## config.mk

```make
export PLATFORM = asap7
export DESIGN_NAME = punct_code
export DESIGN_NICKNAME = d
export VERILOG_FILES = /design/src/rtl/punct_code.sv
export SDC_FILE = /design/constraint.sdc
export NUM_CORES = 1
export LEC_CHECK = 0
export BUFFER_PORTS_ARGS = -buffer_cell BUFx2_ASAP7_75t_R
export CAP_MARGIN = 20
export CORE_MARGIN = 1
export CORE_UTILIZATION = 30
export CORNER = TC
export DETAILED_ROUTE_END_ITERATION = 16
export HOLD_SLACK_MARGIN = 2.0
export PLACE_DENSITY_LB_ADDON = 0.3
export SKIP_CTS_REPAIR_TIMING = 1
export SYNTH_ARGS = -nofsm -noshare
export SYNTH_HDL_FRONTEND = slang
export SYNTH_SLANG_ARGS = --single-unit
```

## constraint.sdc

```tcl
# times in ps, capacitances in fF
create_clock -name sys_clk -period 175 [get_ports sys_clk]
set_input_delay 17.5 -clock sys_clk [delete_from_list [all_inputs] [get_ports sys_clk]]
set_output_delay 17.5 -clock sys_clk [all_outputs]
set_load 1 [all_outputs]
```

## src/rtl/punct_code.sv

```systemverilog
// ---------------------------------------------------------------------------
// punct_code -- 802.11a rate-dependent puncturer
//
// Takes the {A,B} coded pairs from the rate-1/2 convolutional encoder,
// deletes bits according to the 802.11a puncturing pattern for rate 1/2,
// 2/3 or 3/4, and serialises the surviving bits one per cycle toward the
// interleaver. A 3-bit FIFO plus a ready handshake absorbs the
// 2-bits-in / 1-bit-out rate mismatch.
//
// Ports:
//   sys_clk        in   1  clock, all state on the rising edge
//   sys_rst        in   1  synchronous active-high reset
//   rate_sel       in   2  00=1/2, 01=2/3, 10=3/4, 11=reserved (as 1/2);
//                          sampled only on an accepted frame_start_i pair
//   frame_start_i  in   1  the pair on data_in is the first of a frame
//   data_in        in   2  coded pair, [1]=A (g0=133o), [0]=B (g1=171o)
//   data_valid_i   in   1  data_in valid
//   data_ready_o   out  1  a pair can be accepted this cycle
//   data_out       out  1  serial punctured bit (FIFO head)
//   data_valid_o   out  1  data_out valid (downstream always accepts)
// ---------------------------------------------------------------------------
module punct_code (
    input  logic       sys_clk,
    input  logic       sys_rst,
    input  logic [1:0] rate_sel,
    input  logic       frame_start_i,
    input  logic [1:0] data_in,
    input  logic       data_valid_i,
    output logic       data_ready_o,
    output logic       data_out,
    output logic       data_valid_o
);

    localparam logic [1:0] RATE_23 = 2'b01;
    localparam logic [1:0] RATE_34 = 2'b10;

    // Puncturing period in pairs; rate 1/2 and the reserved code use 1.
    function automatic logic [1:0] period_of(input logic [1:0] rate);
        case (rate)
            RATE_23: return 2'd2;
            RATE_34: return 2'd3;
            default: return 2'd1;
        endcase
    endfunction

    // Returns {keep_A, keep_B} for a pair at the given rate and phase.
    function automatic logic [1:0] keep_mask(input logic [1:0] rate,
                                             input logic [1:0] phase);
        case (rate)
            RATE_23: return (phase == 2'd0) ? 2'b11 : 2'b10;
            RATE_34: begin
                case (phase)
                    2'd0:    return 2'b11;
                    2'd1:    return 2'b10;
                    default: return 2'b01;
                endcase
            end
            default: return 2'b11;
        endcase
    endfunction

    logic [2:0] r_buf;      // r_buf[0] is the head bit
    logic [1:0] r_cnt;
    logic [1:0] r_phase;
    logic [1:0] r_rate_q;

    logic       w_accept;
    logic [1:0] w_rate_eff;
    logic [1:0] w_phase_eff;
    logic [1:0] w_phase_inc;
    logic [1:0] w_phase_nxt;
    logic [1:0] w_mask;
    logic       w_k0;
    logic       w_k1;
    logic [1:0] w_nkept;

    assign data_ready_o = (r_cnt <= 2'd1) && !sys_rst;
    assign data_valid_o = (r_cnt != 2'd0);
    assign data_out     = r_buf[0];

    assign w_accept = data_valid_i && data_ready_o;

    // A frame-start pair always uses phase 0 and the freshly offered rate.
    assign w_rate_eff  = frame_start_i ? rate_sel : r_rate_q;
    assign w_phase_eff = frame_start_i ? 2'd0     : r_phase;
    assign w_phase_inc = w_phase_eff + 2'd1;
    assign w_phase_nxt = (w_phase_inc >= period_of(w_rate_eff)) ? 2'd0 : w_phase_inc;

    assign w_mask = keep_mask(w_rate_eff, w_phase_eff);

    // Compact the surviving bits so the first kept bit is always w_k0.
    always_comb begin
        w_k0    = 1'b0;
        w_k1    = 1'b0;
        w_nkept = 2'd0;
        case (w_mask)
            2'b11: begin
                w_k0    = data_in[1];
                w_k1    = data_in[0];
                w_nkept = 2'd2;
            end
            2'b10: begin
                w_k0    = data_in[1];
                w_nkept = 2'd1;
            end
            2'b01: begin
                w_k0    = data_in[0];
                w_nkept = 2'd1;
            end
            default: begin
                w_k0    = 1'b0;
                w_k1    = 1'b0;
                w_nkept = 2'd0;
            end
        endcase
    end

    always_ff @(posedge sys_clk) begin
        if (sys_rst) begin
            r_buf    <= 3'b000;
            r_cnt    <= 2'd0;
            r_phase  <= 2'd0;
            r_rate_q <= 2'b00;
        end else if (w_accept) begin
            // Accepts only happen with cnt <= 1, and the head leaves this
            // same edge, so nothing older remains: new bits land at the head.
            r_buf   <= {1'b0, w_k1, w_k0};
            r_cnt   <= w_nkept;
            r_phase <= w_phase_nxt;
            if (frame_start_i) begin
                r_rate_q <= rate_sel;
            end
        end else if (r_cnt != 2'd0) begin
            r_buf <= {1'b0, r_buf[2:1]};
            r_cnt <= r_cnt - 2'd1;
        end
    end

endmodule

```

## After elaboration in Yosys (flattened, before gate mapping)

Index checks and enable logic that the tools add are counted.

- Register bits: 8
- Bits of input ports: 8
- Output and inout bits: 3
- Logic and storage cells: 36

- Add/subtract/negate cells: 2
- Order comparisons: 2
- Equality and inequality tests: 6
- Multiplexer cells: 14
- Reduce and logical (&&, ||, !) cells: 8

Operators by type and width:

| cell | count |
|---|---|
| 2-bit case mux with 2 select lines | 4 |
| 2-bit two-way mux | 7 |
| 2-bit by 1-bit equality test with 1-bit output (second input constant) | 3 |
| 2-bit equality test (second input constant) | 3 |
| 2-bit nonzero test | 2 |
| 2-bit OR reduction | 2 |
| 2-bit by 1-bit adder with 2-bit output (second input constant) | 1 |
| 2-bit greater-or-equal comparator | 1 |
| 2-bit by 1-bit less-or-equal comparator with 1-bit output (second input constant) | 1 |
| 1-bit logical AND | 2 |
| 2-bit zero test | 1 |
| 1-bit two-way mux | 2 |
| 1-bit case mux with 2 select lines | 1 |
| 2-bit by 1-bit subtractor with 2-bit output (second input constant) | 1 |
| 1-bit zero test | 1 |

## Logic depth before layout (Yosys ltp)

Gate-level depths: netlist of run 1.

- Word-level depth: 8
- Depth in mapped cells: 4
- Mapped depth without buffers: 4

## Least setup slack after synthesis of run 1

OpenSTA, ideal clock, no wires.

- Kind: reg-to-reg
- Start: register r_cnt[1]
- End: register r_rate_q[1]
- Setup time: 20.1 ps
- Arrival: 164.4 ps
- Required time: 154.9 ps
- Slack: -9.5 ps
- Cell stages (with the launch flop): 5
- Buffers on the path: 0
- Clock period less this slack: 184.5 ps
- Path through: DFFHQNx1 -> INVx3 -> OR4x1 -> NAND2x1 -> OA211x2

- Word-level cells in the longest chain between the ends: 3

Ends and longest elaborated chain:

| item | RTL line | RTL |
|---|---|---|
| start, declared | 63 | `logic [1:0] r_cnt;` |
| start signal, assigned | 128 | `r_cnt <= w_nkept;` |
| start signal, assigned | 135 | `r_cnt <= r_cnt - 2'd1;` |
| 2-bit by 1-bit less-or-equal comparator with 1-bit output | 77 | `assign data_ready_o = (r_cnt <= 2'd1) && !sys_rst;` |
| 1-bit logical AND | 77 |  |
| 1-bit logical AND | 81 | `assign w_accept = data_valid_i && data_ready_o;` |
| end signal, assigned | 131 | `r_rate_q <= rate_sel;` |
| end, declared | 65 | `logic [1:0] r_rate_q;` |

No other way between the ends.
A chain may end at the register's enable or synchronous reset.

## Worst setup path after layout of run 1

- Start: register r_cnt[1]
- End: register r_rate_q[0]

The elaborated chain is that of the path after synthesis.

==> results of run 1 <==
==> worst register-to-register path, stage delays in order (launching register included) <==
cell,delay [ps]
DFFHQNx2,71
INVx3,14
OR4x1,42
AND2x2,26
AO32x1,28
==> path summary, 6_finish.rpt <==
path,startpoint,to,slack [ps],cells after the start
setup / recovery,r_cnt[1],r_rate_q[0],-8,4
hold / removal,rate_sel[0],r_rate_q[0],5,2
setup reg to reg,r_cnt[1],r_rate_q[0],-8,4
hold reg to reg,r_phase[0],r_phase[0],73,2
==> through the flow <==
step,util,setup TNS [ps]
after floorplan,-,-35.3
after detailed placement,0.408,-93.3
after global routing,0.433,-81.8
final,0.433,-33.8
after CTS,0.419,-94.6
after global placement,0.408,-95.5
==> metal layers <==
metal  global-route usage  vias up  share of wire
M7                      0        -              0
M5                 0.0239        0          0.039
M2                 0.0831      268           0.40
M1                      -      230              -
M6                      0        0              0
M4                 0.0243        8           0.11
M3                 0.0729       28           0.45
==> power by group through the flow <==
stage / combinational [mW] / sequential, mW / clock [mW]
after global placement: 0.0267 / 0.0620 / 0
final: 0.0285 / 0.0603 / 0.0360
after floorplan: 0.0162 / 0.0620 / 0
after CTS: 0.0268 / 0.0603 / 0.0369
after global routing: 0.0300 / 0.0604 / 0.0394
after detailed placement: 0.0266 / 0.0620 / 0
==> layout by cell type (no fill, tap or decap) <==
master,n
OA21x2,3
OR3x1,4
AO32x1,2
BUFx3,9
AND3x1,2
OR2x2,1
AND5x1,1
NAND2x1,3
XOR2x2,1
OA211x2,2
NAND2x2,1
AND4x1,1
DFFHQNx2,1
AND2x2,5
BUFx2,12
NOR2x1,1
AO22x1,1
OR4x1,2
XNOR2x1,1
DFFHQNx1,7
AND3x2,1
INVx1,8
AO21x1,3
INVx2,2
INVx3,1
AOI21x1,1
==> registers in the layout, summed over array words and instances (netlist names) <==
register,cells
r_cnt,2
r_buf,2
r_phase,2
r_rate_q,2
==> cell families after synthesis <==
| logic type | synth area share |
|---|---|
| and+or+nand+nor | 0.314 |
| AOI/OAI and AO/OA | 0.196 |
| buffers and inverters | 0.0824 |
| DFF | 0.356 |
| xor gates and xnor gates | 0.0512 |
==> cell type report <==
cell class                 count  share of cell area
clock buffer                   3              0.0237
inverter                      11              0.0585
multi-input combinational     36               0.400
sequential                     8               0.254
tap                           34               0.107
timing repair buffer          18               0.156
==> metrics.cfg, run 1 <==
[run_status]
status=complete, but fails checks
violations=negative setup slack

[power]
seqPwrFrac=0.484
power_frac_comb=0.228
swShare=0.263
power_leakage_nw=7.99
p_total_mw=0.125
powerDensity_nw_per_um2=13500
ir_worst_vdd_v=0.00393
power.share.clock=0.288
intPower_mw=0.0920
p_sw_mw=0.0328

[final_layout]
seqCellArea_sq_um=2.35
final_area_sq_um=9.23
stdcell_count=110
multi_input_area_sq_um=3.69
n_fill_cell=120
layout-drive-gt1-share=0.513
layout.nets=86
diodes=0
area_growth_pct=41.0

[cts]
cts_root_buf=BUFx2
clock_path_buffers=2
clk_latency_ps=38
cts_inserted_buffers=3
htree_num_levels=1
clk_pin_slew_ps=16
cts_tree=done
clock-sinks=8

[logic_synthesis]
ys_warn_count=1
synth_area_sq_um=6.55
ys_seq_area_frac=0.356
synth_area_leaders=DFFHQNx1 (36%), AND2x2 (6.7%), INVx1 (5.3%), OR3x1 (5.3%), OA21x2 (4.7%)
netlist_top_cells_count=DFFHQNx1 (8), INVx1 (8), AND2x2 (5), OR3x1 (4)
ys_ff_latch=8
syn_area_per_cell_sq_um=0.119
synth-async-reset-ratio=0
synth_ff_type=DFFHQNx1
synth_top_area_frac=0.356
synth_cells=55
yosysTopAreaCell=DFFHQNx1
synth.net_count=63
ys_types=22

[timing]
finalClockSkew_ps=1.98
hold_viol_final=0
maxSlewViolCount=0
relSlewSlack=0.865
finalSetupViolCount=8
fmax_ghz=5.46
setup_ws_ps=-8.26
whs_ps=4.63
worst_pin_slew_ps=43.2
post-route-period-util=1.05
rsz0062_at_grt=yes
min_period_ps=183

[floorplanning]
core_sq_um=21.3
rows=17
die_area_sq_um=44.5
io_pins=11
initial_utilization=0.307
die_w_um=6.67
die_h_um=6.67

[worst_setup_path]
critPathRequiredTime_ps=210
critical_path_class=flip-flop to flip-flop
cp_max_fo=4
path_delay_family=flip-flops
worst-path-buf-inv=1
crit_path_end_kind=flip-flop
start_kind=flip-flop
cp_cell_sequence=INVx3 -> OR4x1 -> AND2x2 -> AO32x1
crit_arrival_ps=218
cpPeakStageDelay_ps=71
crit_slowest_cell=DFFHQNx2

[global_routing]
grt_pass1_wl_um=220
grtUsageTotal=0.0411
grt_max_degree=9
gr-total-overflow=0
grt_pass1_vias=546

[place]
port_buffers=10
dpl.cell_count=104
gp_congestion=0.460
postPlaceCellArea_sq_um=8.70
dp_hpwl_um=98.7
dpl_worst_slack_ps=-17.0

[drt]
remaining_drc_errors=0
vias=534
wl_m2_um=51
routedWlPerCell_um=1.16
wirelength_um=128
drt_iter0_drc=11
wl_m3_um=57
ant_nets=0
wl_m4_um=14
firstDrtPassIters=2
vias_per_cell=4.85

[run]
drv_cap=0

[hold_path]
min_path_type=primary input to flip-flop

(Power assumes the default switching activity.)
==> run 2, diff against run 1 <==
Settings changed: CORE_UTILIZATION 30 to 40.
==> run 2 against run 1 <==
  * The run still ends with negative setup slack unresolved
  * Clock skew rose by 0.064 ps
  * Cell count shrank 5.5%
  * Register-to-register slack is essentially flat
  * Sequential share of layout area hardly changed
  * Final area decreased by 0.16%
  * Non-clock buffer count unchanged
  * Highest routed layer unchanged
==> metrics.cfg, run 2 (synthesized netlist as in run 1, its figures left out) <==
[global_routing]
gr-total-overflow=0  ; unchanged
grt_pass1_vias=531  ; was 546
grtUsageTotal=0.0453  ; was 0.0411
grt_pass1_wl_um=200  ; was 220 um
grt_max_degree=9  ; unchanged

[floorplanning]
die_h_um=6.05  ; was 6.67 um
die_area_sq_um=36.5  ; was 44.5 sq um
core_sq_um=15.1  ; was 21.3 sq um
rows=14  ; was 17
initial_utilization=0.433  ; was 0.307
io_pins=11  ; unchanged
die_w_um=6.05  ; was 6.67 um

[final_layout]
diodes=0  ; unchanged
mostFrequentLayoutCell=BUFx2  ; unchanged
area_growth_pct=40.8  ; was 41.0%
final_cell_mix=BUFx2 (12), BUFx3 (9), INVx1 (8), DFFHQNx1 (7)  ; was BUFx2 (12), BUFx3 (9), INVx1 (8), DFFHQNx1 (7), AND2x2 (5)
final_area_sq_um=9.21  ; was 9.23 sq um
seqCellArea_sq_um=2.35  ; unchanged
n_fill_cell=84  ; was 120
multi_input_area_sq_um=3.85  ; was 3.69 sq um
layout-drive-gt1-share=0.513  ; unchanged
layout.nets=86  ; unchanged
finalCoreUtilization=0.610  ; was 0.433

[power]
powerDensity_nw_per_um2=13600  ; was 13500 nW/um^2
power_leakage_nw=8.19  ; was 7.99 nW
ir_worst_vdd_v=0.00296  ; was 0.00393 V
p_total_mw=0.126  ; was 0.125 mW

[place]
dp_hpwl_um=92.5  ; was 98.7 um
gp_congestion=0.484  ; was 0.460
port_buffers=10  ; unchanged
postPlaceCellArea_sq_um=8.62  ; was 8.70 sq um

[cts]
cts_root_buf=BUFx2  ; unchanged
clk_pin_slew_ps=16  ; about the same
clock-sinks=8  ; unchanged
cts_tree=done  ; unchanged
clk_latency_ps=38  ; about the same
clock_path_buffers=2  ; unchanged
htree_num_levels=1  ; unchanged
cts_inserted_buffers=3  ; unchanged

[drt]
vias=546  ; was 534
drt_iter0_drc=1  ; was 11
ant_nets=0  ; unchanged
wirelength_um=118  ; was 128 um
firstDrtPassIters=2  ; unchanged
remaining_drc_errors=0  ; unchanged
routedWlPerCell_um=1.13  ; was 1.16 um
vias_per_cell=5.25  ; was 4.85

[run_status]
violations=negative setup slack  ; unchanged
status=complete, but fails checks  ; unchanged

[timing]
hold_viol_final=0  ; unchanged
worst_pin_slew_ps=45.8  ; was 43.2 ps
finalClockSkew_ps=2.04  ; was 1.98 ps
min_period_ps=183  ; about the same
fmax_ghz=5.46  ; about the same
maxSlewViolCount=0  ; unchanged
setup_ws_ps=-8.07  ; was -8.26 ps
rsz0062_at_grt=yes  ; unchanged
whs_ps=6.73  ; was 4.63 ps
finalSetupViolCount=10  ; was 8
relSlewSlack=0.857  ; was 0.865
post-route-period-util=1.05  ; about the same

[worst_setup_path]
critPathRequiredTime_ps=208  ; was 210 ps
cp_max_fo=4  ; unchanged
crit_start=r_cnt[1]  ; unchanged
timing.rr.start=r_cnt[1]  ; unchanged
crit_arrival_ps=216  ; was 218 ps
critical_path_class=flip-flop to flip-flop  ; unchanged
crit_path_end_kind=flip-flop  ; unchanged
start_kind=flip-flop  ; unchanged

[hold_path]
min_from=rate_sel[0]  ; unchanged
min_path_type=primary input to flip-flop  ; unchanged

[run]
drv_cap=0  ; unchanged

[run 2: metal layers]
layer,GRT usage,vias up,wire length [um]
M7,0,-,0
M6,0,0,0
M1,-,229,-
M5,0.0319,0,8
M2,0.0970,281,50
M3,0.0731,26,50
M4,0.0239,10,9
[run 2: through the flow]
| step | cells | TNS (ps) | setup WS [ps] |
|---|---|---|---|
| after floorplan | 55 | -35.3 | -9.16 |
| after global placement | 99 | -60.5 | -10.7 |
| after detailed placement | 99 | -76.6 | -13.2 |
| after CTS | 102 | -70.4 | -13.6 |
| after global routing | 104 | -98.9 | -13.4 |
| final | 104 | -52.0 | -8.07 |
[run 2: final timing paths]
kind	end	slack, ps	cells after the start
hold reg to reg	r_phase[0]	74	2
hold / removal	r_rate_q[0]	7	2
setup reg to reg	r_rate_q[0]	-8	4
setup / recovery	r_rate_q[0]	-8	4
[run 2: critical path: stages, from the launching register on]
cell and delay, ps:
DFFHQNx2 70, INVx3 12, OR4x1 41, AND2x2 25, AO32x1 29
[run 2: where the power goes]
| group | internal [mW] | leakage (nW) | switching, mW | total, mW |
|---|---|---|---|---|
| logic | 0.0171 | 6.15 | 0.0121 | 0.0292 |
| registers | 0.0580 | 1.84 | 0.00232 | 0.0604 |
| clock network | 0.0175 | 0.205 | 0.0186 | 0.0361 |
| total | 0.0927 | 8.19 | 0.0330 | 0.126 |
[run 2: layout make-up]
| class | count | area share |
|---|---|---|
| Sequential cell | 8 | 0.255 |
| Inverter | 11 | 0.0585 |
| Tap cell | 28 | 0.0886 |
| Timing Repair Buffer | 18 | 0.157 |
| Multi-Input combinational cell | 36 | 0.418 |
| Clock buffer | 3 | 0.0237 |
==> run 3, diff against run 2 <==
Settings changed: PLACE_DENSITY_LB_ADDON 0.3 to 0.15.
==> run 3 against run 2 <==
  * The run still ends with negative setup slack unresolved
  * Global-route usage grew 0.079 points
  * Sequential cell count is the same
  * Sequential power is essentially flat
  * Highest routed layer unchanged
  * Non-clock buffer count is the same
  * Sequential share of layout area grew 0.16 points
==> metrics.cfg, run 3 (synthesized netlist as in run 1, its figures left out) <==
[timing]
min_period_ps=187  ; was 183 ps
whs_ps=6.32  ; was 6.73 ps
fin_tns_setup_ps=-60.3  ; was -52.0 ps
maxSlewViolCount=0  ; unchanged
worst_pin_slew_ps=49.6  ; was 45.8 ps
relSlewSlack=0.845  ; was 0.857
post-route-period-util=1.07  ; was 1.05
finalSetupViolCount=8  ; was 10
hold_viol_final=0  ; unchanged
fmax_ghz=5.34  ; was 5.46 GHz
finalClockSkew_ps=2.42  ; was 2.04 ps
rsz0062_at_grt=yes  ; unchanged
setup_ws_ps=-12.2  ; was -8.07 ps

[worst_setup_path]
cpPeakStageDelay_ps=68  ; was 70 ps
crit_arrival_ps=212  ; was 216 ps
cp_cell_sequence=XNOR2x1 -> OR2x2 -> OR3x1 -> AOI21x1  ; was INVx3 -> OR4x1 -> AND2x2 -> AO32x1
crit_slowest_cell=DFFHQNx1  ; was DFFHQNx2
crit_path_end_kind=flip-flop  ; unchanged
start_kind=flip-flop  ; unchanged
path_delay_family=flip-flops  ; unchanged
worst-path-buf-inv=0  ; was 1
critPathRequiredTime_ps=200  ; was 208 ps
cp_max_fo=4  ; unchanged
critical_path_class=flip-flop to flip-flop  ; unchanged

[global_routing]
gr-usage-m2=0.0891  ; was 0.0970
gr-total-overflow=0  ; unchanged
grt_pass1_wl_um=202  ; was 200 um
busiest_layer=M2  ; unchanged
grt_max_degree=9  ; unchanged
grt_use_m3=0.0868  ; was 0.0731
grt_pass1_vias=524  ; was 531
grtUsagem4=0.0251  ; was 0.0239
grtUsageTotal=0.0460  ; was 0.0453

[hold_path]
min_path_type=primary input to flip-flop  ; unchanged

[final_layout]
stdcell_count=104  ; unchanged
final_cell_mix=BUFx2 (12), BUFx3 (9), INVx1 (8), DFFHQNx1 (7), AND2x2 (5)  ; was BUFx2 (12), BUFx3 (9), INVx1 (8), DFFHQNx1 (7)
diodes=0  ; unchanged
finalCoreUtilization=0.606  ; was 0.610
final_area_sq_um=9.16  ; was 9.21 sq um
area_growth_pct=39.9  ; was 40.8%
layout.nets=86  ; unchanged
mostFrequentLayoutCell=BUFx2  ; unchanged
layout-drive-gt1-share=0.513  ; unchanged

[cts]
cts_inserted_buffers=3  ; unchanged
clock-sinks=8  ; unchanged
clock_path_buffers=2  ; unchanged
htree_num_levels=1  ; unchanged
cts_tree=done  ; unchanged
cts_root_buf=BUFx2  ; unchanged
clk_pin_slew_ps=16  ; about the same
clk_latency_ps=37  ; was 38 ps

[power]
swShare=0.260  ; was 0.263
intPower_mw=0.0920  ; was 0.0927 mW
seqPwrFrac=0.486  ; was 0.480
powerDensity_nw_per_um2=13600  ; about the same
power.share.clock=0.285  ; was 0.287
power_frac_comb=0.228  ; was 0.233
ir_worst_vdd_v=0.00312  ; was 0.00296 V
power_leakage_nw=8.12  ; was 8.19 nW
p_total_mw=0.124  ; was 0.126 mW
p_sw_mw=0.0323  ; was 0.0330 mW

[place]
postPlaceCellArea_sq_um=8.62  ; unchanged
dpl.cell_count=99  ; unchanged
dp_hpwl_um=101  ; was 92.5 um
port_buffers=10  ; unchanged
gp_congestion=0.504  ; was 0.484
dpl_worst_slack_ps=-15.8  ; was -13.2 ps

[floorplanning]
die_w_um=6.05  ; unchanged
initial_utilization=0.433  ; unchanged
die_h_um=6.05  ; unchanged
core_sq_um=15.1  ; unchanged
io_pins=11  ; unchanged
rows=14  ; unchanged
die_area_sq_um=36.5  ; unchanged

[drt]
routedWlPerCell_um=1.19  ; was 1.13 um
drt_iter0_drc=4  ; was 1
firstDrtPassIters=3  ; was 2
wirelength_um=124  ; was 118 um
remaining_drc_errors=0  ; unchanged
vias=523  ; was 546
ant_nets=0  ; unchanged
vias_per_cell=5.03  ; was 5.25

[run]
drv_cap=0  ; unchanged

[run_status]
status=complete, but fails checks  ; unchanged
violations=negative setup slack  ; unchanged

run 3: cell count changes in the layout (fill, tap and decap cells not counted):
cell and delta:
AND2x2 +1, AND2x4 -1
run 3: layout make-up:
| cell class | count | area [sq um] |
|---|---|---|
| fill | 96 | 5.95 |
| tap | 28 | 0.816 |
| multi-input combinational | 36 | 3.79 |
| inverter | 11 | 0.539 |
| timing repair buffer | 18 | 1.44 |
| sequential | 8 | 2.35 |
| clock buffer | 3 | 0.219 |
run 3: routing by layer:
layer  vias to the layer above  wire, um
M1                         229         -
M2                         269        51
M3                          19        59
M4                           6         9
M5                           0         4
M6                           0         0
M7                           -         0
run 3: worst paths after layout:
path               startpoint          end  slack [ps]  cells past startpoint
setup / recovery  r_rate_q[1]     r_cnt[0]         -12                      4
hold / removal    rate_sel[0]  r_rate_q[0]           6                      2
setup reg to reg  r_rate_q[1]     r_cnt[0]         -12                      4
hold reg to reg    r_phase[0]   r_phase[0]          74                      2
run 3: power by group through the flow:
| stage | registers, mW | logic, mW | clock network (mW) |
|---|---|---|---|
| global placement | 0.0620 | 0.0266 | 0 |
| finish | 0.0604 | 0.0284 | 0.0355 |
| global route | 0.0605 | 0.0297 | 0.0386 |
| detailed placement | 0.0620 | 0.0267 | 0 |
| CTS | 0.0603 | 0.0268 | 0.0363 |
| floorplan | 0.0620 | 0.0162 | 0 |
run 3: worst register-to-register path: stages (launching register included):
cell and delay [ps]:
DFFHQNx1 68, XNOR2x1 32, OR2x2 29, OR3x1 33, AOI21x1 12
